===== src/rtl/parking_access_controller.sv =====
// Parking access controller: sensor edge -> keypad code -> slot check -> one core request -> timed gate.
// Latency: sensor edge to PW_WAIT 1 clk; accepted slot to req_valid 1 clk; gate_open opens 1 clk after req_valid.
// No backpressure: strobes are one-cycle and are consumed or ignored in the cycle they arrive.
//
// Ports:
//   clk, rst_n (synchronous, active-low)
//   entry_sensor, exit_sensor        car-present levels, rising edge starts a session (IDLE only)
//   pw_valid/pw_data[4:0]            keypad code strobe
//   pos_valid/pos_data[3:0]          slot number strobe, legal 1..10
//   occupied[9:0]                    occupancy map, bit n-1 = slot n
//   req_valid, req_entry, req_exit,
//   req_password[4:0], req_position[3:0]  request to parking core (fields hold until next request)
//   gate_open, locked                barrier drive, lockout indicator
//   pw_error, pos_error              one-cycle error pulses
//   tries_left[1:0]                  remaining wrong-code allowance
//
// Optional feature: define ACCESS_TIMEOUT_EN to abandon PW_WAIT/POS_WAIT after
// TIMEOUT_CYCLES strobe-free cycles. Without it those states wait indefinitely.
module parking_access_controller #(
  parameter logic [4:0] PASS           = 5'b10011,
  parameter int         MAX_TRIES      = 3,
  parameter int         LOCK_CYCLES    = 16,
  parameter int         GATE_HOLD      = 8,
  parameter int         TIMEOUT_CYCLES = 64
) (
  input  logic       clk,
  input  logic       rst_n,
  input  logic       entry_sensor,
  input  logic       exit_sensor,
  input  logic       pw_valid,
  input  logic [4:0] pw_data,
  input  logic       pos_valid,
  input  logic [3:0] pos_data,
  input  logic [9:0] occupied,
  output logic       req_valid,
  output logic       req_entry,
  output logic       req_exit,
  output logic [4:0] req_password,
  output logic [3:0] req_position,
  output logic       gate_open,
  output logic       locked,
  output logic       pw_error,
  output logic       pos_error,
  output logic [1:0] tries_left
);

  // One counter width covers gate hold, lockout and the idle timeout.
  localparam int CNT_MAX_A = (LOCK_CYCLES > GATE_HOLD) ? LOCK_CYCLES : GATE_HOLD;
  localparam int CNT_MAX   = (CNT_MAX_A > TIMEOUT_CYCLES) ? CNT_MAX_A : TIMEOUT_CYCLES;
  localparam int CW        = $clog2(CNT_MAX + 1);

  localparam logic [1:0]    TRIES_INIT = MAX_TRIES[1:0];
  localparam logic [CW-1:0] GATE_LOAD  = CW'(GATE_HOLD - 1);
  localparam logic [CW-1:0] LOCK_LOAD  = CW'(LOCK_CYCLES - 1);
`ifdef ACCESS_TIMEOUT_EN
  localparam logic [CW-1:0] IDLE_LAST  = CW'(TIMEOUT_CYCLES - 1);
`endif

  typedef enum logic [2:0] {
    IDLE,
    PW_WAIT,
    POS_WAIT,
    ISSUE,
    GRANT,
    LOCKOUT
  } state_t;

  state_t        state;
  logic          entry_q;
  logic          exit_q;
  logic          dir_exit;   // latched session direction, 1 = exit
  logic [CW-1:0] cnt;        // gate / lockout countdown
`ifdef ACCESS_TIMEOUT_EN
  logic [CW-1:0] idle_cnt;   // strobe-free cycles spent in a wait state
`endif

  logic        entry_rise;
  logic        exit_rise;
  logic [15:0] occ_ext;
  logic [3:0]  pos_idx;
  logic        pos_in_range;
  logic        slot_bit;
  logic        pos_ok;

  assign entry_rise = entry_sensor & ~entry_q;
  assign exit_rise  = exit_sensor & ~exit_q;

  // Zero-extend the map so an out-of-range slot never indexes past the vector;
  // the range check below rejects those slots anyway.
  assign occ_ext      = {6'd0, occupied};
  assign pos_idx      = pos_data - 4'd1;
  assign pos_in_range = (pos_data >= 4'd1) && (pos_data <= 4'd10);
  assign slot_bit     = occ_ext[pos_idx];
  // Entry needs a free slot, exit needs an occupied one.
  assign pos_ok       = pos_in_range && (slot_bit == dir_exit);

  always_ff @(posedge clk) begin
    if (!rst_n) begin
      state        <= IDLE;
      entry_q      <= 1'b0;
      exit_q       <= 1'b0;
      dir_exit     <= 1'b0;
      cnt          <= '0;
`ifdef ACCESS_TIMEOUT_EN
      idle_cnt     <= '0;
`endif
      req_valid    <= 1'b0;
      req_entry    <= 1'b0;
      req_exit     <= 1'b0;
      req_password <= 5'd0;
      req_position <= 4'd0;
      gate_open    <= 1'b0;
      locked       <= 1'b0;
      pw_error     <= 1'b0;
      pos_error    <= 1'b0;
      tries_left   <= TRIES_INIT;
    end else begin
      // Sensor history tracks every cycle so an edge that happened while busy
      // is simply absorbed rather than replayed on return to IDLE.
      entry_q   <= entry_sensor;
      exit_q    <= exit_sensor;
      req_valid <= 1'b0;
      pw_error  <= 1'b0;
      pos_error <= 1'b0;

      case (state)
        IDLE: begin
`ifdef ACCESS_TIMEOUT_EN
          idle_cnt <= '0;
`endif
          // Exit wins a tie: it frees space.
          if (exit_rise) begin
            dir_exit <= 1'b1;
            state    <= PW_WAIT;
          end else if (entry_rise) begin
            dir_exit <= 1'b0;
            state    <= PW_WAIT;
          end
        end

        PW_WAIT: begin
          if (pw_valid) begin
`ifdef ACCESS_TIMEOUT_EN
            idle_cnt <= '0;
`endif
            if (pw_data == PASS) begin
              tries_left <= TRIES_INIT;
              state      <= POS_WAIT;
            end else begin
              pw_error <= 1'b1;
              if (tries_left <= 2'd1) begin
                tries_left <= 2'd0;
                locked     <= 1'b1;
                cnt        <= LOCK_LOAD;
                state      <= LOCKOUT;
              end else begin
                tries_left <= tries_left - 2'd1;
              end
            end
          end
`ifdef ACCESS_TIMEOUT_EN
          else if (idle_cnt == IDLE_LAST) begin
            state <= IDLE;
          end else begin
            idle_cnt <= idle_cnt + 1'b1;
          end
`endif
        end

        POS_WAIT: begin
          if (pos_valid) begin
`ifdef ACCESS_TIMEOUT_EN
            idle_cnt <= '0;
`endif
            if (pos_ok) begin
              // Request fields load here so they are valid during ISSUE and hold afterwards.
              req_valid    <= 1'b1;
              req_entry    <= ~dir_exit;
              req_exit     <= dir_exit;
              req_password <= PASS;
              req_position <= pos_data;
              state        <= ISSUE;
            end else begin
              pos_error <= 1'b1;
            end
          end
`ifdef ACCESS_TIMEOUT_EN
          else if (idle_cnt == IDLE_LAST) begin
            state <= IDLE;
          end else begin
            idle_cnt <= idle_cnt + 1'b1;
          end
`endif
        end

        ISSUE: begin
          gate_open <= 1'b1;
          cnt       <= GATE_LOAD;
          state     <= GRANT;
        end

        GRANT: begin
          if (cnt == '0) begin
            gate_open <= 1'b0;
            state     <= IDLE;
          end else begin
            cnt <= cnt - 1'b1;
          end
        end

        LOCKOUT: begin
          if (cnt == '0) begin
            locked     <= 1'b0;
            tries_left <= TRIES_INIT;
            state      <= IDLE;
          end else begin
            cnt <= cnt - 1'b1;
          end
        end

        default: state <= IDLE;
      endcase
    end
  end

endmodule

===== config.mk =====
export PLATFORM = asap7
export DESIGN_NAME = parking_access_controller
export DESIGN_NICKNAME = d
export VERILOG_FILES = /design/src/rtl/parking_access_controller.sv
export SDC_FILE = /design/constraint.sdc
export NUM_CORES = 1
export LEC_CHECK = 0
export ABC_AREA = 1
export BUFFER_PORTS_ARGS = -buffer_cell BUFx3_ASAP7_75t_R
export CAP_MARGIN = 20
export CORE_MARGIN = 1
export CORE_UTILIZATION = 52
export CORNER = TC
export DETAILED_ROUTE_END_ITERATION = 10
export GPL_ROUTABILITY_DRIVEN = 0
export PLACE_DENSITY = 0.83
export SLEW_MARGIN = 10
export SYNTH_ARGS = -nofsm -noshare
export SYNTH_HDL_FRONTEND = slang
export SYNTH_SLANG_ARGS = --single-unit

===== constraint.sdc =====
# times in ps, capacitances in fF
create_clock -name clk -period 510 [get_ports clk]
set_input_delay 0 -clock clk [delete_from_list [all_inputs] [get_ports clk]]
set_output_delay 0 -clock clk [all_outputs]
set_load 5 [all_outputs]

Yosys cells after proc, flatten, opt, wreduce, memory -nomap -nowiden
Cells that the tools add are included.
{ "word_totals": {"out_inout_bits": 18, "wordCells": 95, "reg_bits": 27, "input_bits": 25} }
{ "classes": {"eq_ne": 18, "bitwise_logic": 5, "n_reduce_logical": 18, "addsub": 3, "mux": 32, "order_cmp": 4} }
{ "ops": {"columns": ["op", "n"], "rows": [
  ["7-bit 2-to-1 mux", 4],
  ["3-bit 2-to-1 mux", 8],
  ["7-bit one-hot mux with 3 select lines", 1],
  ["2-bit != test (second input constant)", 8],
  ["3-bit one-hot mux with 5 select lines", 1],
  ["3-bit AND reduction", 4],
  ["1-bit 2-to-1 mux", 10],
  ["5-bit AND reduction", 2],
  ["2-bit 2-to-1 mux", 4],
  ["7-bit logical NOT", 1],
  ["7-bit by 1-bit subtractor with 7-bit output (second input constant)", 1],
  ["3-bit by 2-bit == test with 1-bit output (second input constant)", 2],
  ["3-bit == test (second input constant)", 2],
  ["3-bit != test (second input constant)", 2],
  ["6-bit AND reduction", 1],
  ["2-bit nonzero test", 3],
  ["5-bit == test (second input constant)", 1],
  ["4-bit by 5-bit < comparator with 1-bit output (second input constant)", 1],
  ["1-bit binary-select mux with 4-bit select", 1],
  ["4-bit by 1-bit >= comparator with 1-bit output (second input constant)", 1],
  ["4-bit less-or-equal comparator (second input constant)", 1],
  ["1-bit one-hot mux with 2 select lines", 2],
  ["2-bit one-hot mux with 2 select lines", 1],
  ["2-bit AND reduction", 2],
  ["other kinds (12)", 16]
]} }

Logic depth before layout (Yosys ltp)
Gate-level depths: netlist (run 1).
{ "depth": {"word_depth": 8, "depth_mapped": 12, "depth_no_buf": 11} }

Worst setup path after synthesis (run 1)
No wires, ideal clock.
{ "synth_path": {"path_type": "register to register", "start": "reg state[2]", "end": "reg cnt[5]", "path_stages_with_launch": 11, "period_less_slack_ps": 294.9, "arrival_time_ps": 273.3, "setup_ps": 21.5, "path_slack_ps": 215.1, "required_time_ps": 488.5, "path_buffers": 0, "cell_sequence": "DFFHQNx1 > INVx1 > NOR2x1 > NAND2x1 > AO21x1 > NAND2x1 > INVx1 > NAND2x2 > INVx1 > AO21x1 > AOI21x1"} }
{ "synth_via": {"elab_chain_len": 4, "elab_cells_between_ends": 12, "classes_between": "8 x eq/ne; 1 x mux; 3 x reduce/logical"} }
{ "synth_lines": {"columns": ["item", "line_no", "text"], "rows": [
  ["start: declaration", "68", "state_t state;"],
  ["start signal: assignment", "99", "state <= IDLE;"],
  ["start signal: assignment", "134", "state <= PW_WAIT;"],
  ["start signal: assignment", "137", "state <= PW_WAIT;"],
  ["3-bit == test", "126", "case (state)"],
  ["2-bit OR reduction (no line)", null, null],
  ["2-bit != test (no line) / 3-bit nonzero test (equally long branches)", null, null],
  ["5-bit AND reduction (no line)", null, null],
  ["end signal: assignment", "207", "cnt <= cnt - 1'b1;"],
  ["end signal: assignment", "217", "cnt <= cnt - 1'b1;"],
  ["end: declaration", "72", "logic [CW-1:0] cnt;"]
]} }
Several ways; a longest one is shown, not always the timed one.
A chain may end at the register's enable or synchronous reset.

Worst setup path after layout (run 1)
{ "layout_path": {"start": "reg state[2]", "end": "reg state[0]"} }
{ "layout_via": {"elab_chain_len": 4, "elab_cells_between_ends": 15, "classes_between": "11 x eq/ne; 1 x mux; 3 x reduce/logical"} }
{ "layout_lines": {"columns": ["item", "line_no"], "rows": [
  ["3-bit == test", "126"],
  ["2-bit OR reduction (no line)", null],
  ["2-bit by 1-bit != test with 1-bit output (no line)", null],
  ["6-bit AND reduction (no line)", null]
]} }
Several ways; a longest one is shown, not always the timed one.

==> results of run 1 <==
[report_power, final]
group	switching, mW	internal, mW
clock	0.0193	0.0144
combinational	0.0898	0.0660
sequential	0.0126	0.0822
[registers in the layout, indices dropped and copies added, names as in the netlist, 2 cells and up]
signal / cells
req_position: 4
tries_left: 2
cnt: 7
state: 3
[synthesized netlist by cell type]
cell type  count
NOR3x1         1
XOR2x2         3
NAND3x1        6
OA21x2         5
TIELOx1        1
NAND2x1       28
BUFx6f         2
NOR2x1        18
INVx2          3
AO21x1        20
NAND2x2        2
OR4x1          3
DFFHQNx1      27
AND2x2        10
OAI21x1        8
XNOR2x2        1
AND3x1        12
INVx1         37
AND4x1         1
AOI22x1        1
BUFx2          9
NOR2x2         5
OA211x2        2
OR3x1          2
AOI21x1       16
[area by class of cell]
type	count	area [sq um]	share of cell area [%]
flip-flops and latches	27	7.87	25.2
multi-input cells	144	14.8	47.3
clock buffers	4	0.423	1.36
well taps	50	1.46	4.67
inverters	40	1.79	5.75
tie cells	2	0.0875	0.280
repair buffers	58	4.81	15.4
[worst max-delay path: stages, from the launching register on]
cell and delay, ps:
DFFHQNx1 77, INVx1 32, NOR2x1 28, NAND2x1 29, NOR2x1 15, INVx1 18
OA21x2 27, NAND3x1 9, AO21x1 30, INVx1 16, NAND3x1 13, AOI21x1 13
[metal layers]
metal	GRT usage, %	up-vias	routed length (um)
M1	-	802	-
M2	13.6	918	159
M3	15.0	81	212
M4	1.89	31	25
M5	2.69	0	26
M6	0	0	0
M7	0	-	0
[through the flow]
step	hold WS, ps	cells	instance area [sq um]
floorplan	2.56	224	25.5
global placement	20.5	303	29.5
detailed placement	20.5	303	29.5
CTS	6.12	325	31.2
global route	6.64	325	31.2
finish	6.39	325	31.2
[layout by cell type, fill, tap and decap left out, drive strengths merged]
master,n
DFFHQN,27
AND2,10
OA211,2
TIELO,2
OR4,3
NOR3,1
OR3,2
AOI21,16
INV,40
XNOR2,1
AND3,12
OA21,5
NAND3,6
BUF,62
AOI22,1
NOR2,23
NAND2,30
AND4,1
OAI21,8
AO21,20
XOR2,3
[worst min-delay path by stage]
stage	endpoint	slack, ps	cells after the start
floorplan	pw_error	3	1
global placement	pw_error	20	2
finish	dir_exit	6	5
global route	dir_exit	7	5
CTS	pw_error	6	5
detailed placement	pw_error	20	2
[logic make-up after synthesis]
| logic type | Yosys count | synth area share (%) |
|---|---|---|
| flops | 27 | 31.0 |
| xor+xnor | 4 | 2.52 |
| other cells | 1 | 0.172 |
| compound gates | 52 | 21.4 |
| buf+inv | 51 | 10.8 |
| simple gates | 88 | 34.1 |
[what timing repair did]
action | 4_1_cts | 5_1_grt
hold endpoints to repair | 17 | 0
hold buffers | 18 | 0
setup endpoints to repair | 0 | 0
==> impl_metrics.csv, run 1 <==
group,metric,value,unit
finish,final_util,66.9,%
yosys,synth_cell_type_count,25,
global_route,grt_pass1_vias,1818,
worst_setup_path,critPathCapture,"state[0]",
worst_setup_path,r2r_start,"state[2]",
sta,skew,5.51,ps
detailed_routing,ant_nets,0,
clocking,tritoncts,"built",
pwr,power_density,9110,nW/um^2
worst_setup_path,path_max_fanout,6,
yosys,yosysWarnings,1,
sta,fin_crit_sh,63.0,%
detailed_routing,avgRoutedWirePerCell,1.30,um
sta,post-route-min-period,321,ps
sta,worstMarginPinSlew,137,ps
clocking,path_clk_slew,46,ps
yosys,synthCells,223,
die,die_w,8.99,um
job,max_cap_violations,0,
clocking,cts_sinks,27,
pwr,p_leak,27.5,nW
worst_setup_path,cp-end-kind,"register",
die,rows,25,
worst_setup_path,crit_path_start,"state[2]",
detailed_routing,routed_wirelength,423,um
run_status,status,"complete, no violations",
sta,slew_headroom,57.1,%
die,core_area,46.7,sq um
yosys,seq_area_frac_synth,31.0,%
yosys,synth_area_leaders,"DFFHQNx1 (31%), NAND2x1 (9.6%), AOI21x1 (7.3%)",
pwr,peakVddDrop,2.60,mV
global_route,grt.total_usage,6.91,%
worst_setup_path,critPathArrivalTime,357,ps
finish,syn_to_final_growth,22.8,%
yosys,syn_area,25.4,sq um
detailed_routing,drtIter0Drc,10,
sta,maxSlewViolCount,0,
yosys,synth_top_area_share,31.0,%
yosys,yosysTopAreaCell,"DFFHQNx1",
placement,io_buffers,40,
clocking,cts_max_level,1,
placement,dp_hpwl,345,um
pwr,finalPower,0.284,mW
clocking,cts_setup_buffers,0,
die,pin_count,43,
finish,drive_gt1_share,33.8,%
sta,hold_viol_final,0,
finish,layout.nets,301,
detailed_routing,drc,0,
finish,num_antenna_cells,0,
detailed_routing,drt-vias-per-instance,5.64,
global_route,grt_max_degree,16,
clocking,max-clock-path-buffers,2,
worst_setup_path,worstSetupPathType,"reg -> reg",
clocking,cts_root_buffer,"BUFx2",
sta,setup_tns,0,ps
clocking,cts_made_buffers,3,
detailed_routing,vias,1832,
worst_setup_path,required,546,ps
worst_setup_path,r2r_end,"state[0]",
global_route,grt_overflow,0,
finish,num-fill-cells,257,
worst_setup_path,startpoint_type,"register",
worst_setup_path,r2r_cells,11,
placement,dp_slack,198,ps
sta,setup_viol,0,
sta,fmaxAchievable,3.11,GHz
detailed_routing,dr.pass1.iters,2,
global_route,grt_pass1_wl,723,um
worst_hold_path,min-delay-start,"entry_sensor",
clocking,clk_latency,52,ps
worst_hold_path,hold_class,"in -> reg",
die,start_util,54.5,%
sta,rsz0062_at_grt,"false",
worst_setup_path,regToRegSetupSlack,189,ps
sta,fin_ws,189,ps
die,die_area,80.8,sq um
clocking,postCtsResizedCells,0,
yosys,postSynthRegisterBits,27,
yosys,syn_area_per_cell,0.114,sq um
die,die_h,8.99,um
(Power assumes the default switching activity.)
==> run 2, diff against run 1 <==
--- a/config.mk
+++ b/config.mk
@@ -5,7 +5,7 @@
 export SDC_FILE = /design/constraint.sdc
 export NUM_CORES = 1
 export LEC_CHECK = 0
-export ABC_AREA = 1
+export ABC_AREA = 0
 export BUFFER_PORTS_ARGS = -buffer_cell BUFx3_ASAP7_75t_R
 export CAP_MARGIN = 20
 export CORE_MARGIN = 1
@@ -13,7 +13,7 @@
 export CORNER = TC
 export DETAILED_ROUTE_END_ITERATION = 10
 export GPL_ROUTABILITY_DRIVEN = 0
-export PLACE_DENSITY = 0.83
+export PLACE_DENSITY = 0.84
 export SLEW_MARGIN = 10
 export SYNTH_ARGS = -nofsm -noshare
 export SYNTH_HDL_FRONTEND = slang
==> constraint.sdc (replaced) <==
# times in ps, capacitances in fF
create_clock -name clk -period 332 [get_ports clk]
set_input_delay 0 -clock clk [delete_from_list [all_inputs] [get_ports clk]]
set_output_delay 0 -clock clk [all_outputs]
set_load 5 [all_outputs]
==> impl_metrics.csv, run 2 <==
group,metric,value,unit
clocking,cts_sinks,27,
placement,dp_hpwl,312,um
detailed_routing,ant_nets,0,
sta,post-route-min-period,311,ps
run_status,status,"complete, no violations",
yosys,synth_ff_type,"DFFHQNx1",
sta,fmaxAchievable,3.21,GHz
yosys,synth_area_leaders,"DFFHQNx1 (34%), OA211x2 (8.2%), INVx1 (6.9%)",
yosys,synthCells,195,
clocking,cts_root_buffer,"BUFx2",
worst_setup_path,startpoint_type,"register",
global_route,grt_overflow,0,
detailed_routing,drc,0,
worst_setup_path,crit_path_start,"cnt[2]",
global_route,grt_pass1_wl,707,um
detailed_routing,wl_m4,35,um
pwr,power_density,9110,nW/um^2
worst_setup_path,critPathArrivalTime,355,ps
pwr,finalPower,0.265,mW
clocking,clk_latency,53,ps
sta,worstMarginPinSlew,71.6,ps
clocking,path_clk_slew,50,ps
die,die_w,8.63,um
worst_setup_path,path_max_fanout,5,
global_route,grt.total_usage,7.01,%
yosys,postSynthRegisterBits,27,
job,max_cap_violations,0,
detailed_routing,m2_length,165,um
finish,drive_gt1_share,44.8,%
pwr,p_leak,28.6,nW
sta,fin_ws,20.6,ps
finish,num-fill-cells,223,
yosys,synth_cell_type_count,33,
finish,layout.nets,276,
worst_hold_path,min-delay-start,"pw_data[2]",
finish,final_common_cell,"BUFx3",
die,pin_count,43,
detailed_routing,drtIter0Drc,70,
clocking,cts_max_level,1,
worst_setup_path,r2r_start,"cnt[2]",
sta,slew_headroom,77.6,%
yosys,synth_top_area_share,34.4,%
die,die_h,8.63,um
finish,regMostFlops,"cnt",
yosys,syn_area,22.9,sq um
global_route,grt_pass1_vias,1728,
detailed_routing,vias,1831,
clocking,tritoncts,"built",
detailed_routing,avgRoutedWirePerCell,1.43,um
finish,top_regs,"cnt x7, req_position x4, state x3",
die,die_area,74.5,sq um
pwr,peakVddDrop,2.32,mV
die,rows,24,
sta,setup_viol,0,
detailed_routing,wl_m3,198,um
sta,setup_tns,0,ps
yosys,yosysMostFrequentCell,"INVx1",
worst_hold_path,hold_class,"in -> reg",
detailed_routing,routed_wirelength,425,um
die,start_util,53.6,%
placement,dp_slack,25.4,ps
yosys,seq_area_frac_synth,34.4,%
clocking,cts_setup_buffers,0,
placement,io_buffers,40,
clocking,cts_made_buffers,3,
yosys,syn_area_per_cell,0.117,sq um
finish,num_antenna_cells,0,
sta,hold_viol_final,0,
clocking,max-clock-path-buffers,2,
global_route,grt_max_degree,22,
detailed_routing,drt-vias-per-instance,6.14,
worst_setup_path,required,375,ps
finish,final_cells,298,
sta,fin_crit_sh,93.8,%
yosys,synth_async_sr_flop_share,0,%
placement,placed_cells,274,
detailed_routing,dr.pass1.iters,3,
yosys,yosysTopAreaCell,"DFFHQNx1",
finish,final_cell_mix,"BUFx3 (41), INVx1 (36), DFFHQNx1 (27), BUFx2 (23), OA211x2 (16)",
yosys,yosysWarnings,1,
worst_setup_path,worstSetupPathType,"reg -> reg",
yosys,synth_commonest_cells,"INVx1 (36), DFFHQNx1 (27), OA211x2 (16), AND3x1 (14), NAND2x1 (13)",
sta,rsz0062_at_grt,"false",
finish,syn_to_final_growth,27.2,%
sta,maxSlewViolCount,0,
sta,skew,5.12,ps
die,core_area,42.7,sq um
finish,largest_reg_flops,7,
worst_setup_path,cp-end-kind,"register",
[run 2: cell count changes after synthesis, sizes merged, moves of 3 or more]
cell / before / now
AO21: 20 / 12
NAND3: 6 / 0
OA21: 5 / 10
OR3: 2 / 5
AND4: 1 / 6
NOR2: 23 / 7
INV: 40 / 37
OAI21: 8 / 2
OR2: 0 / 4
AOI21: 16 / 4
OA211: 2 / 16
NAND2: 30 / 14
[run 2: final cells by class]
type / instances / area, sq um / share of cell area (%)
Clock buffer: 4 / 0.656 / 2.26
Timing Repair Buffer: 61 / 5.04 / 17.4
Sequential cell: 27 / 7.87 / 27.1
Tie cell: 2 / 0.0875 / 0.301
Tap cell: 48 / 1.40 / 4.81
Inverter: 37 / 1.63 / 5.62
Multi-Input combinational cell: 119 / 12.4 / 42.6
[run 2: logic make-up (layout without fill, tap and decap cells)]
kind of cell              count (synthesis)  in the layout  synth area share, %
other                                     1              2                0.191
AOI/OAI and AO/OA                        53             53                 26.8
and+or+nand+nor                          63             63                 25.3
buffers and inverters                    48            102                 11.2
xor gates and xnor gates                  3              3                 2.10
DFF                                      27             27                 34.4
[run 2: worst max-delay path, stage by stage, from the launching register on]
cell and delay (ps):
DFFHQNx1 73, AND4x1 50, AND4x1 46, NOR2x1 29, AO211x2 33, INVx1 12, AND5x1 41, OR3x1 16
[run 2: layer usage]
metal / track usage (%) / share of wire [%] / vias up
M7: 0 / 0 / -
M6: 0 / 0 / 0
M5: 2.96 / 5.9 / 0
M4: 2.12 / 8.2 / 31
M3: 13.9 / 47 / 105
M2: 15.1 / 39 / 926
M1: - / - / 769
[run 2: worst paths after layout]
check	cells past startpoint	slack, ps	to
worst max-delay path	7	21	state[0]
worst min-delay path	4	0.06	tries_left[1]
worst max register to register	7	21	state[0]
worst min register to register	2	66	gate_open
[run 2: metrics by stage]
stage	util [%]	area, sq um	hold slack (ps)
after global routing	68.1	29.1	2.90
after detailed placement	63.1	27.0	22.8
after global placement	63.1	27.0	22.9
after floorplan	-	22.9	1.85
final	68.1	29.1	0.0617
after CTS	68.1	29.1	0.710
[run 2: where the power goes]
part           internal (mW)  leakage, nW  switching [mW]
Combinational         0.0415         21.7          0.0408
Sequential             0.105         5.94         0.00678
Clock                 0.0392        0.921          0.0318
[run 2: timing repair]
action	CTS	global route
gates resized for setup	0	0
hold endpoints to repair	17	0
hold buffers	20	0
==> run 3, diff against run 2 <==
--- a/config.mk
+++ b/config.mk
@@ -7,8 +7,7 @@
 export LEC_CHECK = 0
 export ABC_AREA = 0
 export BUFFER_PORTS_ARGS = -buffer_cell BUFx3_ASAP7_75t_R
-export CAP_MARGIN = 20
-export CORE_MARGIN = 1
+export CORE_MARGIN = 1.5
 export CORE_UTILIZATION = 52
 export CORNER = TC
 export DETAILED_ROUTE_END_ITERATION = 10
==> impl_metrics.csv, run 3 (synthesis gave the netlist of run 2 again) <==
group,metric,value,unit
detailed_routing,avgRoutedWirePerCell,1.46,um
finish,top_regs,"cnt x7, req_position x4, state x3",
worst_setup_path,r2r_cells,7,
placement,io_buffers,40,
sta,fmaxAchievable,3.24,GHz
clocking,cts_root_buffer,"BUFx2",
placement,dp_slack,23.8,ps
pwr,switching_share,32.3,%
detailed_routing,drt-vias-per-instance,6.19,
sta,holdWs,3.56,ps
clocking,tritoncts,"built",
detailed_routing,drtIter0Drc,44,
die,die_area,92.7,sq um
die,core_area,42.7,sq um
die,rows,24,
detailed_routing,ant_nets,0,
worst_setup_path,regToRegSetupSlack,23,ps
clocking,postCtsResizedCells,0,
pwr,switching_power,0.0765,mW
detailed_routing,drc,0,
worst_hold_path,hold-path-cell-count,5,
finish,regMostFlops,"cnt",
sta,setup_viol,0,
finish,num_antenna_cells,0,
finish,final_common_cell,"BUFx3",
global_route,grt.total_usage,5.87,%
finish,layout.nets,274,
worst_setup_path,cp-end-kind,"register",
clocking,cts_setup_buffers,0,
worst_setup_path,path_max_fanout,5,
placement,dp_hpwl,334,um
placement,placed_area,27.0,sq um
die,pin_count,43,
detailed_routing,wl_m3,194,um
detailed_routing,wl_m4,38,um
job,max_cap_violations,0,
global_route,grt_pass1_vias,1717,
die,die_w,9.63,um
sta,skew,4.81,ps
finish,drive_gt1_share,44.4,%
worst_setup_path,worstSetupPathType,"reg -> reg",
sta,setup_tns,0,ps
detailed_routing,m2_length,162,um
sta,post-route-min-period,309,ps
sta,hold_viol_final,0,
clocking,path_clk_slew,44,ps
pwr,pwr-share-seq,46.1,%
pwr,cell_internal_pwr,0.160,mW
sta,maxSlewViolCount,0,
worst_setup_path,required,377,ps
pwr,clkPwrFrac,17.1,%
finish,syn_to_final_growth,25.0,%
detailed_routing,routed_wirelength,431,um
worst_setup_path,r2r_start,"cnt[0]",
pwr,peakVddDrop,1.96,mV
pwr,p_comb_share,36.8,%
clocking,cts_sinks,27,
finish,fin_area,28.6,sq um
die,die_h,9.63,um
worst_setup_path,startpoint_type,"register",
run_status,status,"complete, no violations",
sta,rsz0062_at_grt,"false",
clocking,cts_made_buffers,3,
global_route,grt_overflow,0,
clocking,max-clock-path-buffers,2,
sta,slew_headroom,78.5,%
detailed_routing,dr.pass1.iters,3,
global_route,grt_pass1_wl,709,um
pwr,p_leak,27.8,nW
pwr,finalPower,0.237,mW
worst_setup_path,r2r_end,"state[0]",
detailed_routing,vias,1831,
clocking,cts_max_level,1,
worst_setup_path,critPathArrivalTime,354,ps
sta,worstMarginPinSlew,68.9,ps
clocking,clk_latency,51,ps
worst_hold_path,min-delay-start,"pos_valid",
clocking,ctsHoldBuffers,17,
pwr,power_density,8280,nW/um^2
finish,largest_reg_flops,7,
worst_hold_path,hold_class,"in -> reg",
worst_hold_path,min_to,"state[1]",
global_route,grt_max_degree,23,
finish,final_cell_mix,"BUFx3 (42), INVx1 (36), DFFHQNx1 (27), BUFx2 (21), OA211x2 (16)",
sta,fin_ws,23.0,ps
die,start_util,53.6,%
sta,fin_crit_sh,93.1,%
## run 3: cell count changes in the layout (fill, tap and decap cells not counted)
| cell | delta |
|---|---|
| BUFx24 | -1 |
| BUFx3 | +1 |
| BUFx2 | -2 |
## run 3: worst max-delay path: stages (launching register included)
cell and delay (ps):
DFFHQNx1 72, AND4x1 50, AND4x1 47, NOR2x1 29
AO211x2 34, INVx1 12, AND5x1 41, OR3x1 16
## run 3: through the flow
| stage | utilization (%) | instances |
|---|---|---|
| floorplan | - | 196 |
| global placement | 63.4 | 275 |
| detailed placement | 63.4 | 275 |
| CTS | 66.9 | 296 |
| global route | 66.9 | 296 |
| finish | 66.9 | 296 |
## run 3: worst max path at each step
stage	cells after the start	end	start
2_1_floorplan	7	state[0]	cnt[2]
3_3_place_gp	7	state[0]	cnt[0]
3_5_place_dp	7	state[0]	cnt[0]
4_1_cts	7	state[0]	cnt[0]
5_1_grt	7	state[0]	cnt[0]
6_report	7	state[0]	cnt[0]
## run 3: cell type report
| class | count | area, sq um |
|---|---|---|
| fillers | 234 | 14.1 |
| inverters | 37 | 1.63 |
| multi-input cells | 119 | 12.4 |
| clock buffers | 4 | 0.292 |
| tie cells | 2 | 0.0875 |
| well taps | 48 | 1.40 |
| flip-flops and latches | 27 | 7.87 |
| repair buffers | 59 | 4.91 |
## run 3: per-layer routing
| layer | track usage (%) | share of wire (%) |
|---|---|---|
| M7 | 0 | 0 |
| M6 | 0 | 0 |
| M5 | 2.81 | 8.1 |
| M4 | 1.80 | 8.8 |
| M3 | 11.3 | 45 |
| M2 | 12.8 | 38 |
## run 3: power by group through the flow
stage	combinational [mW]	sequential [mW]	clock [mW]
2_1_floorplan	0.0644	0.115	0
3_3_place_gp	0.0830	0.114	0
3_5_place_dp	0.0833	0.114	0
4_1_cts	0.0869	0.109	0.0409
5_1_grt	0.0910	0.110	0.0431
6_report	0.0871	0.109	0.0404
